`src/rtl/decode_stage.sv`:
```
// decode_stage: registered, handshaked MIPS decode stage between fetch and execute.
//
// Instructions are decoded combinationally on entry and held decoded in a head
// register (drives out_*) plus one skid register. A load-use interlock holds
// out_valid low for LOAD_USE_BUBBLES cycles after a load whose destination the
// following instruction reads.
//
// Ports:
//   clk, rst                 clock, asynchronous active-high reset
//   in_valid/in_ready        fetch handshake; in_insn / in_pc payload
//   flush                    drop everything held (taken branch/jump)
//   out_valid/out_ready      execute handshake
//   out_pc, out_rs, out_rt   PC and source register specifiers
//   out_wreg, out_imm        write destination, extended immediate
//   out_ctrl                 [0]BR [1]JP [2]JR [3]ALUINB [4]ALUOP [5]DMWE
//                            [6]RWE [7]RDST [8]RWD [9]LINK [10]ILLEGAL
//   out_noop                 instruction word was all zeros
//
// Optional feature: define DECODE_MUL_EN to decode SPECIAL2 MUL as RWE|RDST;
// otherwise MUL decodes as ILLEGAL.
module decode_stage #(
  parameter int unsigned ADDR_W           = 32,
  parameter int unsigned DATA_W           = 32,
  parameter int unsigned LOAD_USE_BUBBLES = 1
) (
  input  logic              clk,
  input  logic              rst,
  input  logic              in_valid,
  output logic              in_ready,
  input  logic [31:0]       in_insn,
  input  logic [ADDR_W-1:0] in_pc,
  input  logic              flush,
  output logic              out_valid,
  input  logic              out_ready,
  output logic [ADDR_W-1:0] out_pc,
  output logic [4:0]        out_rs,
  output logic [4:0]        out_rt,
  output logic [4:0]        out_wreg,
  output logic [DATA_W-1:0] out_imm,
  output logic [10:0]       out_ctrl,
  output logic              out_noop
);

  localparam logic [10:0] CBr     = 11'h001;
  localparam logic [10:0] CJp     = 11'h002;
  localparam logic [10:0] CJr     = 11'h004;
  localparam logic [10:0] CAluinb = 11'h008;
  localparam logic [10:0] CAluop  = 11'h010;
  localparam logic [10:0] CDmwe   = 11'h020;
  localparam logic [10:0] CRwe    = 11'h040;
  localparam logic [10:0] CRdst   = 11'h080;
  localparam logic [10:0] CRwd    = 11'h100;
  localparam logic [10:0] CLink   = 11'h200;
  localparam logic [10:0] CIll    = 11'h400;

  localparam logic [1:0]  Bubbles = 2'(LOAD_USE_BUBBLES);

  typedef struct packed {
    logic [ADDR_W-1:0] pc;
    logic [4:0]        rs;
    logic [4:0]        rt;
    logic [4:0]        wreg;
    logic [DATA_W-1:0] imm;
    logic [10:0]       ctrl;
    logic              noop;
    logic              rd_rs;  // instruction reads rs
    logic              rd_rt;  // instruction reads rt
  } entry_t;

  entry_t      head_q, head_d, skid_q, skid_d, dec;
  logic        head_valid_q, head_valid_d, skid_valid_q, skid_valid_d;
  logic [1:0]  cnt_q, cnt_d;
  logic [4:0]  lu_reg_q, lu_reg_d;
  logic        in_fire, out_fire, stall;

  logic [5:0]  opcode, funct;
  logic [15:0] imm16;
  logic [10:0] ctrl;
  logic        rd_rt, zext, lui;

  assign opcode = in_insn[31:26];
  assign funct  = in_insn[5:0];
  assign imm16  = in_insn[15:0];

  // Instruction class decode.
  always_comb begin
    ctrl  = CIll;
    rd_rt = 1'b0;
    zext  = 1'b0;
    lui   = 1'b0;
    case (opcode)
      6'b000000: begin
        rd_rt = 1'b1;
        case (funct)
          6'b100000, 6'b100001, 6'b100010, 6'b100011,
          6'b100100, 6'b100101, 6'b100110, 6'b100111,
          6'b101010, 6'b101011,
          6'b000000, 6'b000010, 6'b000011,
          6'b000100, 6'b000110, 6'b000111,
          6'b010000, 6'b010010:             ctrl = CRwe | CRdst;
          6'b011010, 6'b011011:             ctrl = '0;
          6'b001000:                        ctrl = CJp | CJr;
          6'b001001:                        ctrl = CJp | CJr | CRwe | CRdst | CLink;
          default:                          ctrl = CIll;
        endcase
      end
      6'b000100, 6'b000101: begin
        ctrl  = CBr | CAluop;
        rd_rt = 1'b1;
      end
      6'b000001, 6'b000110, 6'b000111:     ctrl = CBr | CAluop;
      6'b000010:                           ctrl = CJp;
      6'b000011:                           ctrl = CJp | CRwe | CLink;
      6'b001001, 6'b001010, 6'b001011:     ctrl = CAluinb | CRwe;
      6'b001100, 6'b001101, 6'b001110: begin
        ctrl = CAluinb | CRwe;
        zext = 1'b1;
      end
      6'b001111: begin
        ctrl = CAluinb | CRwe;
        lui  = 1'b1;
      end
      6'b100011, 6'b100000, 6'b100100:     ctrl = CAluinb | CRwe | CRwd;
      6'b101011, 6'b101000: begin
        ctrl  = CAluinb | CDmwe;
        rd_rt = 1'b1;
      end
`ifdef DECODE_MUL_EN
      6'b011100: begin
        rd_rt = 1'b1;
        ctrl  = (funct == 6'b000010) ? (CRwe | CRdst) : CIll;
      end
`endif
      default:                             ctrl = CIll;
    endcase
    if (in_insn == 32'h0) ctrl = '0;
  end

  always_comb begin
    dec.pc    = in_pc;
    dec.rs    = in_insn[25:21];
    dec.rt    = in_insn[20:16];
    dec.ctrl  = ctrl;
    dec.noop  = (in_insn == 32'h0);
    dec.rd_rs = (opcode != 6'b000010) && (opcode != 6'b000011);
    dec.rd_rt = rd_rt;
    if (ctrl[7])                 dec.wreg = in_insn[15:11];
    else if (opcode == 6'b000011) dec.wreg = 5'd31;
    else                         dec.wreg = in_insn[20:16];
    if (lui)       dec.imm = DATA_W'({imm16, 16'h0000});
    else if (zext) dec.imm = DATA_W'(imm16);
    else           dec.imm = {{(DATA_W-16){imm16[15]}}, imm16};
  end

  // Interlock: hold the head while a recent load's destination is still in flight.
  assign stall = (cnt_q != 2'd0) &&
                 ((head_q.rd_rs && (head_q.rs == lu_reg_q)) ||
                  (head_q.rd_rt && (head_q.rt == lu_reg_q)));

  assign in_ready  = ~skid_valid_q;
  assign out_valid = head_valid_q & ~stall;
  assign in_fire   = in_valid & in_ready;
  assign out_fire  = out_valid & out_ready;

  always_comb begin
    head_d       = head_q;
    skid_d       = skid_q;
    head_valid_d = head_valid_q;
    skid_valid_d = skid_valid_q;
    cnt_d        = cnt_q;
    lu_reg_d     = lu_reg_q;

    if (flush) begin
      head_valid_d = 1'b0;
      skid_valid_d = 1'b0;
    end else if (!head_valid_q || out_fire) begin
      // Head frees up: skid first to keep order, else the incoming word.
      if (skid_valid_q) begin
        head_d       = skid_q;
        head_valid_d = 1'b1;
        skid_valid_d = 1'b0;
      end else if (in_fire) begin
        head_d       = dec;
        head_valid_d = 1'b1;
      end else begin
        head_valid_d = 1'b0;
      end
    end else if (in_fire) begin
      skid_d       = dec;
      skid_valid_d = 1'b1;
    end

    if (flush) begin
      cnt_d = 2'd0;
    end else if (out_fire && head_q.ctrl[8] && (head_q.wreg != 5'd0)) begin
      cnt_d    = Bubbles;
      lu_reg_d = head_q.wreg;
    end else if (cnt_q != 2'd0) begin
      cnt_d = cnt_q - 2'd1;
    end
  end

  always_ff @(posedge clk or posedge rst) begin
    if (rst) begin
      head_q       <= '0;
      skid_q       <= '0;
      head_valid_q <= 1'b0;
      skid_valid_q <= 1'b0;
      cnt_q        <= 2'd0;
      lu_reg_q     <= 5'd0;
    end else begin
      head_q       <= head_d;
      skid_q       <= skid_d;
      head_valid_q <= head_valid_d;
      skid_valid_q <= skid_valid_d;
      cnt_q        <= cnt_d;
      lu_reg_q     <= lu_reg_d;
    end
  end

  assign out_pc   = head_q.pc;
  assign out_rs   = head_q.rs;
  assign out_rt   = head_q.rt;
  assign out_wreg = head_q.wreg;
  assign out_imm  = head_q.imm;
  assign out_ctrl = head_q.ctrl;
  assign out_noop = head_q.noop;

endmodule
```
`config.mk`:
```
export PLATFORM = asap7
export DESIGN_NAME = decode_stage
export DESIGN_NICKNAME = d
export VERILOG_FILES = /design/src/rtl/decode_stage.sv
export SDC_FILE = /design/constraint.sdc
export NUM_CORES = 1
export LEC_CHECK = 0
export BUFFER_PORTS_ARGS = -buffer_cell BUFx2_ASAP7_75t_R
export CAP_MARGIN = 20
export CORE_MARGIN = 1.5
export CORE_UTILIZATION = 26
export CORNER = TC
export DETAILED_ROUTE_END_ITERATION = 8
export PLACE_DENSITY_LB_ADDON = 0.1
export SYNTH_ARGS = -nofsm -noshare
export SYNTH_HDL_FRONTEND = slang
export SYNTH_SLANG_ARGS = --single-unit
```
`constraint.sdc`:
```
# times in ps, capacitances in fF
create_clock -name clk -period 1390 [get_ports clk]
set_clock_uncertainty 5 [all_clocks]
set_input_delay 69.5 -clock clk [delete_from_list [all_inputs] [get_ports clk]]
set_output_delay 69.5 -clock clk [all_outputs]
set_load 0.5 [all_outputs]
```
==> results of run 1 <==
[layout by cell type (no fill, tap or decap), drive strengths merged]
cell type | Yosys | layout
NAND2 | 73 | 73
CKINVDC | 0 | 2
AO31 | 3 | 3
AND4 | 3 | 3
AO21 | 77 | 77
OA211 | 55 | 55
OR2 | 14 | 14
AO32 | 3 | 3
AND2 | 42 | 42
AND5 | 1 | 1
AOI22 | 1 | 1
NOR2 | 24 | 24
OR4 | 27 | 27
OA31 | 1 | 1
BUF | 172 | 196
OA21 | 101 | 101
INV | 173 | 180
AOI221 | 2 | 2
AND3 | 20 | 20
OA33 | 5 | 5
NOR3 | 2 | 2
OR3 | 83 | 83
DFFASRHQN | 193 | 193
TIEHI | 1 | 193
OAI21 | 23 | 23
AOI21 | 58 | 58
OR5 | 4 | 4
XOR2 | 11 | 11
[worst max-delay path, delay by kind of cell (launching register included)]
| family | cells | cell delay, ps |
|---|---|---|
| AO/OA/AOI/OAI | 1 | 37 |
| buffers and inverters | 2 | 145 |
| flip-flops | 1 | 82 |
| AND/OR/NAND/NOR | 2 | 259 |
[power by group through the flow]
stage | Sequential [uW] | Combinational (uW) | Clock, uW
after CTS | 222 | 131 | 175
final | 222 | 129 | 171
after global placement | 225 | 130 | 0
after floorplan | 223 | 113 | 0
after detailed placement | 225 | 130 | 0
after global routing | 225 | 138 | 181
[worst paths after layout]
| path | cells after the start | slack [ps] | end |
|---|---|---|---|
| worst max-delay path | 5 | 814 | skid_q[86] |
| worst min-delay path | 2 | 8 | out_pc[24] |
| worst max register to register | 5 | 814 | skid_q[86] |
| worst min register to register | 1 | 50 | skid_q[6] |
| max in group asynchronous | 3 | 1206 | skid_q[20] |
| min in group clk | 3 | 10 | skid_valid_q |
[logic make-up after synthesis]
| family | Yosys count | share of synthesized area |
|---|---|---|
| compound gates | 329 | 0.226 |
| xor+xnor | 11 | 0.0112 |
| buf+inv | 345 | 0.130 |
| flops | 193 | 0.465 |
| other cells | 1 | 0.000278 |
| simple gates | 293 | 0.168 |
[per-layer routing]
layer | routed length, um | up-vias | part of all wire
M2 | 1930 | 6434 | 0.45
M4 | 300 | 117 | 0.070
M3 | 1920 | 470 | 0.45
M5 | 131 | 0 | 0.031
M6 | 0 | 0 | 0
M1 | - | 4006 | -
M7 | 0 | - | 0
[layout make-up]
cell class,instances,area [um2],share of cell area
clock buffer,23,6.37,0.0356
multi-input combinational,633,63.7,0.356
tap,180,5.25,0.0293
sequential,193,73.2,0.409
tie,193,8.44,0.0472
clock inverter,9,1.21,0.00676
timing repair buffer,173,13.2,0.0737
inverter,173,7.65,0.0428
[sequential cells by signal, summed over array words and instances (netlist names), 2 cells and up]
register	count
out_wreg	5
out_pc	32
cnt_q	2
lu_reg_q	5
head_q	2
out_ctrl	10
skid_q	92
out_imm	32
out_rs	5
out_rt	5
[metrics by stage]
step	cells	setup WS [ps]	hold WS, ps	power, uW	instance area (um2)
CTS	1576	812	1.92	529	179
floorplan	1364	787	48.5	336	166
global placement	1544	827	50.4	356	171
detailed placement	1544	819	50.7	356	171
global route	1577	787	4.05	543	179
finish	1577	814	8.10	523	179
==> flow_summary.ini, run 1 <==
[outcome]
status = finished clean

[clock_network]
cts_made_buffers = 17
path_clk_slew_ps = 14
htree_levels = 4
cts_tree = done
cts_resized = 0
cts_buffer_depth = 2
cts_setup_buffers = 0
root_buffer = BUFx8
postCtsHoldBufs = 0
clkLatencyLatePin_ps = 82
clock-sinks = 193

[floorplan]
die_height_um = 27.6
die_w_um = 27.6
coreArea_um2 = 597
rows = 90
dieArea_um2 = 762
start_util = 0.263
io_pins = 162

[logic_synthesis]
ys_seq_area_frac = 0.465
synth_seq_cells = 193
synth_area_um2 = 157
synth_ff_type = DFFASRHQNx1
yosysMostFrequentCell = DFFASRHQNx1
synth_cells = 1172
synth_top_area_cell = DFFASRHQNx1
avgSynthCellArea_um2 = 0.134
yosys_warnings = 1
synth_cell_types = 31
synthTopCellsByArea = DFFASRHQNx1, BUFx2, OA21x2, INVx1, OR3x1
synth_top_area_share = 0.465
async_reset_ff_frac = 1.00
synthTopCellsByCount = DFFASRHQNx1, INVx1, BUFx2, OA21x2, OR3x1

[run]
cap_violations = 0

[global_routing]
grt-busiest-layer = M2
grt_pass1_vias = 9996
use_m3 = 0.123
track_usage = 0.0677
grt_pass1_wl_mm = 6.27
grt_max_degree = 84
overflow = 0
use_m2 = 0.165
m4_usage = 0.0277

[timing]
fmax_ghz = 1.74
min_period_ps = 576
setup_violations = 0
worstMarginPinSlew_ps = 266
finalHoldViolCount = 0
finalCritPeriodShare = 0.414
slew_viol_final = 0
relSlewSlack = 0.169
rsz0062_at_grt = no
tns_ps = 0

[setup_path]
path_max_fanout = 37
crit_type = reg -> reg
arrival_ps = 643
path_cells = NAND2x1 -> NOR2x1 -> BUFx3 -> BUFx24 -> OA21x2
critical_path.startpoint_type = flip-flop
crit_start = skid_valid_q
crit_slowest_cell = NOR2x1
required_ps = 1457
end_kind = flip-flop
worst_path_largest_cell_delay_ps = 154
r2r_start = skid_valid_q

[layout]
fin_nets = 1453
n_antenna_cell = 0
n_fill_cell = 2886
area_growth_pct = 13.8
drive_above_1_share = 0.320
final_util = 0.300

[power_and_ir_drop]
p_int_uw = 365
p_seq_frac = 0.425
p_switching_uw = 157
power_per_cell_area_nw_per_um2 = 2920
combPwrFrac = 0.247
sw_frac_of_total = 0.301
p_leak_uw = 0.122
clkPwrFrac = 0.328
ir_drop_mv = 0.957

[place]
gp_congestion = 0.539
portBuffers = 161
hpwlAfterDp_mm = 2.78

[drt]
wl_per_cell_um = 2.72
via_count = 11000
vias_per_cell = 6.99
drtIter0Drc = 199
wirelength_mm = 4.29
dr.pass1.iters = 4
drc_errors = 0
ant_nets = 0

[min_path]
hold_class = in -> async
Note: power is estimated with default switching activity, not from simulation.
==> inputs of run 2 (changes only) <==
- clock period: 1390 -> 470 ps (I/O delays scaled with it)
==> flow_summary.ini, run 2 (synthesized netlist as in run 1, its figures left out) <==
[drt]
dr.pass1.iters = 4
vias_per_cell = 6.78
wl_per_cell_um = 2.56
ant_nets = 0
via_count = 11600
drtIter0Drc = 163
wirelength_mm = 4.38
drc_errors = 0

[layout]
n_antenna_cell = 0
largest_register = skid_q
final_common_cell = BUFx2
design_area_um2 = 189
multi_input_area_um2 = 63.7
drive_above_1_share = 0.381
seqCellArea_um2 = 73.2
area_growth_pct = 20.1
fin_nets = 1591
largest_reg_flops = 92
n_fill_cell = 2939
layout_common_cells = BUFx2, DFFASRHQNx1, TIEHIx1, INVx1, OA21x2

[timing]
fmax_ghz = 2.42
slew_viol_final = 0
finalCritPeriodShare = 0.879
fin_ws_ps = 57.0
finalHoldViolCount = 0
tns_ps = 0
relSlewSlack = 0.381
rsz0062_at_grt = no
setup_violations = 0
worstMarginPinSlew_ps = 198
min_period_ps = 413
hold_ws_ps = 2.75

[setup_path]
crit_buf_inv = 0
required_ps = 524
path_cells = XOR2x2 -> OR4x1 -> OR2x2 -> AO32x2 -> OA211x2 -> AOI21x1
arrival_ps = 467
crit_type = reg -> reg
crit_slowest_cell = AO32x2
path_max_fanout = 56
worst_path_largest_cell_delay_ps = 101
crit_family = compound AO/OA/AOI/OAI gates
end_kind = flip-flop
critical_path.startpoint_type = flip-flop

[place]
portBuffers = 161
hpwlAfterDp_mm = 2.82
dp_slack_ps = 53.4
postPlaceCellArea_um2 = 172
gp_congestion = 0.534

[clock_network]
postCtsHoldBufs = 130
root_buffer = BUFx8
htree_levels = 4
path_clk_slew_ps = 14
clkLatencyLatePin_ps = 83
cts_made_buffers = 17
cts_buffer_depth = 2
clock-sinks = 193
cts_setup_buffers = 0
cts_resized = 0
cts_tree = done

[power_and_ir_drop]
power_per_cell_area_nw_per_um2 = 8220
p_leak_uw = 0.132
ir_drop_mv = 2.41

[global_routing]
track_usage = 0.0695
grt_max_degree = 93
overflow = 0
grt_pass1_vias = 10700
grt_pass1_wl_mm = 6.50

[floorplan]
die_height_um = 27.6
dieArea_um2 = 762
coreArea_um2 = 597
start_util = 0.263
io_pins = 162
rows = 90
die_w_um = 27.6

[min_path]
hold_class = in -> reg

[run]
cap_violations = 0

[outcome]
status = finished clean
==> run 2: cell count changes in the layout (fill, tap and decap cells not counted), sizes merged <==
cell	change
INV	-2
BUF	+140
CKINVDC	-1
==> run 2: power breakdown <==
part           internal [uW]  leakage (uW)  switching, uW
sequential               584        0.0347           72.1
clock                    287        0.0104            207
combinational            218        0.0867            184
==> run 2: area by class of cell <==
type                            count  area share
Timing Repair Buffer              311       0.125
Clock buffer                       25      0.0337
Sequential cell                   193       0.387
Clock inverter                      6     0.00401
Tie cell                          193      0.0447
Inverter                          173      0.0406
Tap cell                          180      0.0278
Multi-Input combinational cell    633       0.337
==> run 2: worst paths after layout <==
path / start / end / slack, ps / cells after the start
min in group asynchronous: rst / out_pc[26] / 17 / 5
max: lu_reg_q[4] / out_ctrl[3] / 57 / 6
min: in_insn[29] / skid_q[6] / 3 / 5
max reg2reg: lu_reg_q[4] / out_ctrl[3] / 57 / 6
max in group asynchronous: rst / out_ctrl[5] / 277 / 6
min reg2reg: skid_q[8] / skid_q[8] / 50 / 1
==> run 2: worst min-delay path, stage by stage <==
cell	delay, ps
BUFx2	20
AND4x1	19
AOI221x1	14
OR3x1	20
OAI21x1	7
==> run 2: metal layers <==
layer | vias to the layer above | wire length (um) | global-route usage
M1 | 4281 | - | -
M2 | 6703 | 1940 | 0.168
M3 | 530 | 2000 | 0.129
M4 | 112 | 333 | 0.0278
M5 | 0 | 109 | 0.0169
M6 | 0 | 0 | 0
M7 | - | 0 | 0
==> run 2: through the flow <==
step	cells	power [uW]	utilization
2_1_floorplan	1364	990	-
3_3_place_gp	1552	1050	0.288
3_5_place_dp	1552	1050	0.288
4_1_cts	1713	1570	0.316
5_1_grt	1714	1620	0.316
6_report	1714	1550	0.316
==> inputs of run 3 (changes only) <==
- ABC_AREA: default -> 1
- GPL_TIMING_DRIVEN: default -> 0
- PLACE_DENSITY: default -> 0.53
- PLACE_DENSITY_LB_ADDON: 0.1 -> default
==> flow_summary.ini, run 3 <==
[outcome]
status = finished clean

[logic_synthesis]
synthTopCellsByCount = INVx1, OAI21x1, NOR2x1, DFFASRHQNx1, AO21x1
synth_xor_area_frac = 0.00759
yosysMostFrequentCell = INVx1
synth_ff_type = DFFASRHQNx1
async_reset_ff_frac = 1.00
yosys.area_share.adder = 0
synthTopCellsByArea = DFFASRHQNx1, OAI21x1, NOR2x1, AO21x1, INVx1
synth_comb_area_leader = compound AO/OA/AOI/OAI gates
synth_area_um2 = 175
avgSynthCellArea_um2 = 0.124
yosys_warnings = 1
synth_top_area_share = 0.419
synth_cells = 1406
ys_seq_area_frac = 0.419
yosys.area_share.simple = 0.168
synth_compound_area_frac = 0.252
synth_top_area_cell = DFFASRHQNx1
synth_seq_cells = 193
synth_cell_types = 32

[clock_network]
cts_resized = 0
clock-sinks = 193
cts_made_buffers = 17
cts_buffer_depth = 2
htree_levels = 4
path_clk_slew_ps = 16
root_buffer = BUFx8
cts_setup_buffers = 0
cts_tree = done
clkLatencyLatePin_ps = 81

[power_and_ir_drop]
ir_drop_mv = 3.75
power_per_cell_area_nw_per_um2 = 7150
p_leak_uw = 0.152

[layout]
fin_nets = 2014
seqCellArea_um2 = 73.2
largest_reg_flops = 92
final_common_cell = BUFx2
design_area_um2 = 222
n_antenna_cell = 0
drive_above_1_share = 0.279
largest_register = skid_q
multi_input_area_um2 = 74.7
area_growth_pct = 27.1
layout_common_cells = BUFx2, INVx1, OAI21x1, NOR2x1
n_fill_cell = 3335

[drt]
drc_errors = 0
ant_nets = 0
wl_per_cell_um = 2.09
dr.pass1.iters = 4
vias_per_cell = 6.01
via_count = 13200
drtIter0Drc = 207
wirelength_mm = 4.59

[timing]
min_period_ps = 374
worstMarginPinSlew_ps = 254
fin_ws_ps = 96.4
finalCritPeriodShare = 0.795
rsz0062_at_grt = no
fmax_ghz = 2.68
finalHoldViolCount = 0
tns_ps = 0
setup_violations = 0
relSlewSlack = 0.205
slew_viol_final = 0

[setup_path]
required_ps = 525
critical_path.startpoint_type = flip-flop
arrival_ps = 429
end_kind = flip-flop
path_max_fanout = 10
worst_path_largest_cell_delay_ps = 85
crit_family = flip-flops
crit_buf_inv = 3
crit_slowest_cell = DFFASRHQNx1
path_cells = XNOR2x1 -> INVx1 -> NOR2x1 -> NAND2x1 -> AOI21x1 -> OAI21x1 -> NAND2x2 -> BUFx6f -> BUFx6f -> NOR2x1 -> AO21x1
crit_type = reg -> reg

[place]
gp_congestion = 0.549
dp_slack_ps = 96.5
hpwlAfterDp_mm = 3.45
postPlaceCellArea_um2 = 203
portBuffers = 160

[run]
cap_violations = 0

[global_routing]
grt_pass1_vias = 12100
grt_pass1_wl_mm = 6.96
use_m2 = 0.167
overflow = 0
grt-busiest-layer = M2
m4_usage = 0.0190
use_m3 = 0.129
grt_max_degree = 70
track_usage = 0.0670

[floorplan]
coreArea_um2 = 663
dieArea_um2 = 837
die_w_um = 28.9
io_pins = 162
rows = 95
start_util = 0.263
die_height_um = 28.9

[min_path]
hold_class = in -> reg
==> run 3: cell count changes after synthesis, sizes merged, moves of 55 or more <==
cell	change
OA21	-94
INV	+134
NOR2	+180
OR3	-79
OA211	-55
OAI21	+200
AO21	+87
==> run 3: final cells by class <==
cell class                      count  share of cell area
Clock buffer                       26              0.0307
Buffer                            163              0.0601
Tie cell                          193              0.0380
Multi-Input combinational cell    742               0.336
Sequential cell                   193               0.329
Clock inverter                      5             0.00204
Timing Repair Buffer              328               0.111
Inverter                          307              0.0611
Tap cell                          238              0.0313
==> run 3: worst register-to-register path: cells and delay by family, from the launching register on <==
kind,cells,stage delay [ps]
buf+inv,3,78
flops,1,85
simple gates,4,81
xor+xnor,1,37
compound gates,3,67
==> run 3: worst paths after layout <==
check                      slack [ps]        start  cells past startpoint     endpoint
min                                 5  in_insn[16]                      5   skid_q[51]
max reg2reg                        96  lu_reg_q[3]                     11  out_imm[15]
max                                96  lu_reg_q[3]                     11  out_imm[15]
min in group asynchronous          16          rst                      6   skid_q[56]
max in group asynchronous         280          rst                      8  out_ctrl[6]
min reg2reg                        61    skid_q[0]                      3    skid_q[0]
==> run 3: what timing repair did <==
item | in CTS | in global routing
endpoints found under the hold margin | 202 | 0
hold buffers | 166 | 0
endpoints found under the setup margin | 0 | 0
==> run 3: metrics by stage <==
step                      std cells  total power, uW   util  hold WS, ps
after floorplan                1598              955      -         22.6
after global placement         1996             1060  0.304         43.5
after detailed placement       1998             1070  0.305         43.5
after CTS                      2195             1600  0.335        0.111
after global routing           2195             1650  0.335         2.57
final                          2195             1590  0.335         5.00
==> run 3: power by group <==
| group | internal, uW | switching [uW] | total, uW |
|---|---|---|---|
| sequential | 518 | 43.6 | 561 |
| combinational | 229 | 287 | 516 |
| clock | 308 | 202 | 510 |
==> run 3: cells by family after synthesis <==
family	Yosys count
buffers and inverters	470
XOR/XNOR	8
flip-flops	193
other	1
AO/OA/AOI/OAI	418
AND/OR/NAND/NOR	316
==> run 3: per-layer routing <==
metal | routed length, um | up-vias
M1 | - | 5102
M2 | 1960 | 7409
M3 | 2150 | 597
M4 | 365 | 86
M5 | 117 | 0
M6 | 0 | 0
M7 | 0 | -
